==> src/rtl/cpu_pkg.sv <==
// Shared CPU-wide constants and types used by the fetch front end and the
// decoder.
package cpu_pkg;

   localparam int CPU_ADDR_WIDTH = 32;
   localparam int CPU_INST_WIDTH = 32;

   localparam logic [CPU_ADDR_WIDTH-1:0] CPU_RESET_PC = 32'h0000_0000;
   localparam logic [CPU_INST_WIDTH-1:0] NOP_INST     = 32'h0000_0013;

   typedef struct packed {
      logic [CPU_INST_WIDTH-1:0] inst;
      logic [CPU_ADDR_WIDTH-1:0] pc;
   } fetch_entry_t;

endpackage

==> src/rtl/fetch_unit_if.sv <==
// Fetch unit bundle: instruction memory request/response, redirect input
// and the decode-facing instruction stream.
interface fetch_unit_if
   import cpu_pkg::*;
#(
   parameter int ADDR_WIDTH = CPU_ADDR_WIDTH,
   parameter int INST_WIDTH = CPU_INST_WIDTH
) ();

   logic                  imem_req_valid;
   logic                  imem_req_ready;
   logic [ADDR_WIDTH-1:0] imem_req_addr;
   logic                  imem_resp_valid;
   logic [INST_WIDTH-1:0] imem_resp_data;
   logic                  redirect_valid;
   logic [ADDR_WIDTH-1:0] redirect_pc;
   logic                  stall;
   logic [INST_WIDTH-1:0] instruction;
   logic                  inst_valid;
   logic [ADDR_WIDTH-1:0] inst_pc;

   // Fetch unit side.
   modport master (
      output imem_req_valid, imem_req_addr, instruction, inst_valid, inst_pc,
      input  imem_req_ready, imem_resp_valid, imem_resp_data,
             redirect_valid, redirect_pc, stall
   );

   // Memory / decode / branch-resolution side.
   modport slave (
      input  imem_req_valid, imem_req_addr, instruction, inst_valid, inst_pc,
      output imem_req_ready, imem_resp_valid, imem_resp_data,
             redirect_valid, redirect_pc, stall
   );

endinterface

==> src/rtl/fetch_queue.sv <==
// Small synchronous FIFO with flush; the head entry is read straight from
// register storage so consumers see no path from the write side.
module fetch_queue
   import cpu_pkg::*;
#(
   parameter int  DEPTH   = 4,
   parameter type entry_t = fetch_entry_t,
   localparam int PTR_W   = $clog2(DEPTH),
   localparam int CNT_W   = PTR_W + 1
) (
   input  logic             clk,
   input  logic             rst,
   input  logic             push,
   input  entry_t           push_data,
   input  logic             pop,
   input  logic             flush,
   output entry_t           head,
   output logic [CNT_W-1:0] count,
   output logic             full,
   output logic             empty
);

   entry_t           mem_reg [DEPTH];
   logic [PTR_W-1:0] wr_ptr_reg;
   logic [PTR_W-1:0] rd_ptr_reg;
   logic [CNT_W-1:0] count_reg;
   logic             do_push;
   logic             do_pop;

   assign empty   = (count_reg == '0);
   assign full    = (count_reg == CNT_W'(DEPTH));
   assign count   = count_reg;
   assign head    = mem_reg[rd_ptr_reg];
   assign do_pop  = pop && !empty;
   // A push into a full queue is legal only when the head leaves in the same cycle.
   assign do_push = push && (!full || do_pop);

   always_ff @(posedge clk) begin
      if (do_push) begin
         mem_reg[wr_ptr_reg] <= push_data;
      end
   end

   always_ff @(posedge clk) begin
      if (rst || flush) begin
         wr_ptr_reg <= '0;
         rd_ptr_reg <= '0;
         count_reg  <= '0;
      end else begin
         if (do_push) begin
            wr_ptr_reg <= wr_ptr_reg + 1'b1;
         end
         if (do_pop) begin
            rd_ptr_reg <= rd_ptr_reg + 1'b1;
         end
         count_reg <= count_reg + CNT_W'(do_push) - CNT_W'(do_pop);
         assert (!(push && full && !do_pop));
      end
   end

endmodule

==> src/rtl/fetch_unit.sv <==
// Instruction fetch front end: credit-limited sequential fetch, in-order
// response queue, and redirect with stale-response dropping.
module fetch_unit
   import cpu_pkg::*;
#(
   parameter int                    ADDR_WIDTH  = CPU_ADDR_WIDTH,
   parameter int                    INST_WIDTH  = CPU_INST_WIDTH,
   parameter logic [ADDR_WIDTH-1:0] RESET_PC    = CPU_RESET_PC,
   parameter int                    QUEUE_DEPTH = 4
) (
   input  logic         clk,
   input  logic         rst,
   fetch_unit_if.master bus
);

   localparam int CNT_W = $clog2(QUEUE_DEPTH) + 1;

   typedef logic [ADDR_WIDTH-1:0] pc_t;

   pc_t              fetch_pc_reg;
   pc_t              fetch_pc_next;
   logic [CNT_W-1:0] outstanding_reg;
   logic [CNT_W-1:0] outstanding_next;
   logic [CNT_W-1:0] drop_cnt_reg;
   logic [CNT_W-1:0] drop_cnt_next;

   logic [CNT_W-1:0] inst_count;
   logic [CNT_W-1:0] tag_count;
   logic             inst_full;
   logic             inst_empty;
   logic             tag_full;
   logic             tag_empty;
   fetch_entry_t     inst_head;
   fetch_entry_t     inst_push_data;
   pc_t              tag_head;

   logic [CNT_W:0]   credit_used;
   logic             req_valid;
   logic             accept;
   logic             resp_drop;
   logic             resp_keep;
   logic             inst_pop;
   logic [INST_WIDTH-1:0] head_inst;
   pc_t              head_pc;

   // Every request either sits in the queue or is still in flight, so this
   // sum bounds how many responses could ever need a queue slot.
   assign credit_used = {1'b0, inst_count} + {1'b0, outstanding_reg};
   assign req_valid   = !rst && !bus.redirect_valid &&
                        (credit_used < (CNT_W+1)'(QUEUE_DEPTH));
   assign accept      = req_valid && bus.imem_req_ready;

   // The response landing in a redirect cycle belongs to the old path too.
   assign resp_drop   = bus.imem_resp_valid &&
                        ((drop_cnt_reg != '0) || bus.redirect_valid);
   assign resp_keep   = bus.imem_resp_valid && !resp_drop;
   assign inst_pop    = !inst_empty && !bus.stall && !bus.redirect_valid;

   assign inst_push_data.inst = bus.imem_resp_data;
   assign inst_push_data.pc   = tag_head;

   always_comb begin
      outstanding_next = outstanding_reg + CNT_W'(accept)
                         - CNT_W'(bus.imem_resp_valid);
      fetch_pc_next    = fetch_pc_reg;
      drop_cnt_next    = drop_cnt_reg;
      if (bus.redirect_valid) begin
         fetch_pc_next = {bus.redirect_pc[ADDR_WIDTH-1:2], 2'b00};
         drop_cnt_next = outstanding_next;
      end else begin
         if (accept) begin
            fetch_pc_next = fetch_pc_reg + ADDR_WIDTH'(4);
         end
         if (bus.imem_resp_valid && (drop_cnt_reg != '0)) begin
            drop_cnt_next = drop_cnt_reg - 1'b1;
         end
      end
   end

   always_ff @(posedge clk) begin
      if (rst) begin
         fetch_pc_reg    <= RESET_PC;
         outstanding_reg <= '0;
         drop_cnt_reg    <= '0;
      end else begin
         fetch_pc_reg    <= fetch_pc_next;
         outstanding_reg <= outstanding_next;
         drop_cnt_reg    <= drop_cnt_next;
         assert (!(bus.imem_resp_valid && (outstanding_reg == '0)));
         assert (!(resp_keep && tag_empty));
         assert (!(accept && tag_full));
         assert (!(resp_keep && inst_full && !inst_pop));
         assert (credit_used <= (CNT_W+1)'(QUEUE_DEPTH));
         // Live tags plus responses still to be discarded account for every request in flight.
         assert (tag_count + drop_cnt_reg == outstanding_reg);
      end
   end

   fetch_queue #(
      .DEPTH   (QUEUE_DEPTH),
      .entry_t (fetch_entry_t)
   ) u_inst_queue (
      .clk       (clk),
      .rst       (rst),
      .push      (resp_keep),
      .push_data (inst_push_data),
      .pop       (inst_pop),
      .flush     (bus.redirect_valid),
      .head      (inst_head),
      .count     (inst_count),
      .full      (inst_full),
      .empty     (inst_empty)
   );

   fetch_queue #(
      .DEPTH   (QUEUE_DEPTH),
      .entry_t (pc_t)
   ) u_tag_fifo (
      .clk       (clk),
      .rst       (rst),
      .push      (accept),
      .push_data (fetch_pc_reg),
      .pop       (resp_keep),
      .flush     (bus.redirect_valid),
      .head      (tag_head),
      .count     (tag_count),
      .full      (tag_full),
      .empty     (tag_empty)
   );

   assign head_inst = inst_head.inst;
   assign head_pc   = inst_head.pc;

   assign bus.imem_req_valid = req_valid;
   assign bus.imem_req_addr  = fetch_pc_reg;
   assign bus.inst_valid     = !inst_empty;
   assign bus.instruction    = inst_empty ? '0 : head_inst;
   assign bus.inst_pc        = inst_empty ? '0 : head_pc;

endmodule

==> src/flat_wrapper.sv <==
// flat-port wrapper written by rule: the top's interface ports become plain ports
module fetch_unit_flat import cpu_pkg::*;
#(
   parameter int                    ADDR_WIDTH  = CPU_ADDR_WIDTH,
   parameter int                    INST_WIDTH  = CPU_INST_WIDTH,
   parameter logic [ADDR_WIDTH-1:0] RESET_PC    = CPU_RESET_PC,
   parameter int                    QUEUE_DEPTH = 4
)
  (clk, rst, bus_imem_req_valid, bus_imem_req_addr, bus_instruction, bus_inst_valid, bus_inst_pc, bus_imem_req_ready, bus_imem_resp_valid, bus_imem_resp_data, bus_redirect_valid, bus_redirect_pc, bus_stall);
  fetch_unit_if #(.ADDR_WIDTH(ADDR_WIDTH), .INST_WIDTH(INST_WIDTH)) bus_i ();
  input  logic clk;
  input  logic rst;
  output wire logic [$bits(bus_i.imem_req_valid)-1:0] bus_imem_req_valid;
  output wire logic [$bits(bus_i.imem_req_addr)-1:0] bus_imem_req_addr;
  output wire logic [$bits(bus_i.instruction)-1:0] bus_instruction;
  output wire logic [$bits(bus_i.inst_valid)-1:0] bus_inst_valid;
  output wire logic [$bits(bus_i.inst_pc)-1:0] bus_inst_pc;
  input wire logic [$bits(bus_i.imem_req_ready)-1:0] bus_imem_req_ready;
  input wire logic [$bits(bus_i.imem_resp_valid)-1:0] bus_imem_resp_valid;
  input wire logic [$bits(bus_i.imem_resp_data)-1:0] bus_imem_resp_data;
  input wire logic [$bits(bus_i.redirect_valid)-1:0] bus_redirect_valid;
  input wire logic [$bits(bus_i.redirect_pc)-1:0] bus_redirect_pc;
  input wire logic [$bits(bus_i.stall)-1:0] bus_stall;
  assign bus_imem_req_valid = bus_i.imem_req_valid;
  assign bus_imem_req_addr = bus_i.imem_req_addr;
  assign bus_instruction = bus_i.instruction;
  assign bus_inst_valid = bus_i.inst_valid;
  assign bus_inst_pc = bus_i.inst_pc;
  assign bus_i.imem_req_ready = bus_imem_req_ready;
  assign bus_i.imem_resp_valid = bus_imem_resp_valid;
  assign bus_i.imem_resp_data = bus_imem_resp_data;
  assign bus_i.redirect_valid = bus_redirect_valid;
  assign bus_i.redirect_pc = bus_redirect_pc;
  assign bus_i.stall = bus_stall;
  fetch_unit #(.ADDR_WIDTH(ADDR_WIDTH), .INST_WIDTH(INST_WIDTH), .RESET_PC(RESET_PC), .QUEUE_DEPTH(QUEUE_DEPTH)) u_core (.clk(clk), .rst(rst), .bus(bus_i));
endmodule
==> config.mk <==
export PLATFORM = ihp-sg13g2
export DESIGN_NAME = fetch_unit_flat
export DESIGN_NICKNAME = d
export VERILOG_FILES = /design/src/rtl/cpu_pkg.sv /design/src/rtl/fetch_unit_if.sv /design/src/rtl/fetch_queue.sv /design/src/rtl/fetch_unit.sv /design/src/flat_wrapper.sv
export SDC_FILE = /design/constraint.sdc
export NUM_CORES = 1
export LEC_CHECK = 0
export BUFFER_PORTS_ARGS = -buffer_cell sg13g2_buf_2
export CAP_MARGIN = 20
export CORE_ASPECT_RATIO = 1.5
export CORE_UTILIZATION = 35
export DETAILED_ROUTE_END_ITERATION = 8
export GPL_TIMING_DRIVEN = 0
export PLACE_DENSITY = 0.59
export SYNTH_ARGS = -nofsm -noshare
export SYNTH_HDL_FRONTEND = slang
export SYNTH_SLANG_ARGS = --single-unit
==> constraint.sdc <==
create_clock -name clk -period 2.3 [get_ports clk]
set_input_delay 0.115 -clock clk [delete_from_list [all_inputs] [get_ports clk]]
set_output_delay 0.115 -clock clk [all_outputs]
set_load 0.02 [all_outputs]
==> out/qor.txt <==
DRT iter0 DRCs - 654
Final instance area - 45900 um^2
Post-synthesis xor/xnor area fraction - 0.00391
Worst-path clk slew - 0.02 ns
Reg-to-reg endpoint - u_core.u_tag_fifo.mem_reg[3][29]
Largest family of logic cells by synthesized area - multiplexers
Endpoint type of the worst setup path - primary output
Metal4 wire len - 2.45 mm
Synth area leader - dfrbpq_1
Endpoint, Worst Hold - u_core.bus.imem_req_addr[9]
CTS Sinks - 422
IO Port Bufs - 157
Total GRT Usage - 0.0742
Worst r2r src - u_core.u_inst_queue.count[2]
Post-synthesis mux area share - 0.278
Num rows - 105
DRC Markers - 0
Outcome - complete, no violations
Post-DRT Antenna Nets - 0
DRT Pass-1 Iters - 6
Die area - 130000 um^2
Slew headroom - 0.799
Via count of the first global-routing pass - 14.5k
CTS H-tree depth - 3
Max VDD drop - 0.0117 V
RSZ-0062 raised after global routing - no
Max FFs per register - 248
Total power - 18.9 mW
Routed via count - 13.0k
Top-area cell type share of the netlist area - 0.557
Post-synthesis simple-gate area fraction - 0.0703
Layout Skew - 0.00837 ns
Worst path cell trace - buf_1, buf_1, buf_1, mux4_1, nor2b_1, buf_2
Worst-Margin Slew - 0.503 ns
Compound-Gate Fraction of Synth Area - 0.0264
WL/cell - 33.4 um
Leak - 4040 nW
Top_reg_cell synth - dfrbpq_1
CP Class - reg2out
Unique cell type count in the Yosys netlist - 39
Max-fanout violation count - 0
Post-DP HPWL - 57.8 mm
Nets - 2305
Ant. Diodes - 0
Maxcap violations - 0
Max Used Layer - Metal5
Max stage delay on crit path - 0.42 ns
TNS Setup - 0 ns
Synth warn - 1
WHS - 0.0381 ns
Setup WS pre-CTS - 0.297 ns
Die height - 434 um
Worst skew pair latency - 0.29 ns
Post-synthesis sequential area ratio - 0.557
GRT Residual Overflow - 0
Synthesized cell area - 37100 um^2
CP most frequent cell - buf_1
Synth top cells by count - 422 x dfrbpq_1, 370 x mux2_1, 92 x mux4_1
Max Freq - 484 MHz
CP max FO - 8
Syn-to-layout area delta - 23.9%
Initial Utilization - 0.352
TAP cells - 0
Routability congestion estimate - 0.529
Max Transition Viols Final - 0
HP Class - in2reg
Hold Vio Cnt, Final - 0
Root buf cell - buf_16
Total wire length - 74.6 mm
Startpoint Class - flop
Dpl cells - 2130
Worst hold start - bus_redirect_pc[9]
CP required - 2.18 ns
Post-Route Utilization - 0.436
Placed cell areas - 42300 um^2
Dominant cells by area after synthesis - dfrbpq_1 56%, mux2_1 18%, mux4_1 9.5%
Setup violations, final - 0
Layout Cells excl Fill - 2237
Largest net degree at the start of global routing - 9
Post-Syn Instances - 1449
Antenna violations before repair - 0
Hold path depth - 3
P per Cell Area - 412 nW/um^2
Most common cell in the netlist - dfrbpq_1
FF+latch count, synth - 422
Final worst slack - 0.234 ns
Top Ports - 168
TritonCTS buffer count - 62
Die X - 301 um
CTS tree - done
WL Metal2 - 40.1 mm
Clock period minus worst slack - 2.07 ns
Period utilization - 0.898
Max Buffers Root-to-Sink - 3
Share of layout cells above drive strength 1 - 0.145
Global-route wire length before repair - 111 mm
Critical Path Slowest Stage Cell - buf_1
Setup slack, reg-to-reg - 0.32 ns
R2R cell count - 12
Worst Path Arrival - 1.95 ns
Mean Syn Cell Area - 25.6 um^2
WL Metal3 - 32.1 mm
Vias per cell - 5.83
CORE AREA - 105000 um^2
logic make-up after synthesis:
family,Yosys count
flops,422
mux,466
buf+inv,179
xor+xnor,10
other cells,2
simple gates,272
compound gates,98
timing repair:
action | 4_1_cts | 5_1_grt
endpoints found under the hold margin | 122 | 0
endpoints found under the setup margin | 0 | 7
hold buffers | 41 | 0
setup buffers | 0 | 0
resized for setup | 0 | 3
routing by layer:
| layer | GRT usage | vias to the layer above |
|---|---|---|
| Metal5 | 0 | - |
| Metal4 | 0.00563 | 5 |
| Metal3 | 0.116 | 226 |
| Metal2 | 0.181 | 5953 |
| Metal1 | - | 6852 |
layout make-up:
type,count,area (um^2)
tie,426,3090
inverter,17,92.5
fill,6009,59400
clock inverter,1,7.26
buffer,162,2280
clock buffer,65,2950
sequential,422,20700
multi-input combinational,846,14000
timing repair buffer,298,2830
placed cells by master, fill, tap and decap left out, types with 12 or more instances in the layout:
cell	count
tiehi	422
mux2_1	370
inv_1	17
nor2_1	38
nand4_1	15
buf_16	78
buf_1	175
nor2b_1	72
dfrbpq_1	422
nand2_1	26
nand3_1	23
and3_1	12
and4_1	13
buf_2	190
nor4_1	14
nor3_1	20
mux4_1	92
dlygate4sd3_1	41
buf_4	13
buf_8	28
a22oi_1	14
a21oi_1	42
o21ai_1	28
critical path, delay by kind of cell, from the launching register on:
kind | cells | cell delay [ns]
AND/OR/NAND/NOR | 1 | 0.09
multiplexers | 1 | 0.35
buffers and inverters | 4 | 1.06
flip-flops | 1 | 0.16
power breakdown:
part | internal (mW) | total (mW) | switching [mW]
clock network | 4.11 | 6.30 | 2.19
registers | 10.8 | 11.1 | 0.223
logic | 0.975 | 1.58 | 0.605
total | 15.9 | 18.9 | 3.02
how the worst max path moves through the flow:
stage	to	cells past startpoint	slack (ns)
after floorplan	u_core.u_inst_queue.mem_reg[1][10]	9	0.92
after global placement	bus_inst_pc[21]	5	0.53
after detailed placement	u_core.u_inst_queue.mem_reg[3][38]	10	0.30
after CTS	bus_inst_pc[28]	6	0.04
after global routing	bus_inst_pc[27]	9	0.003
final	bus_instruction[28]	6	0.23
Note: power is estimated with default switching activity, not from simulation.
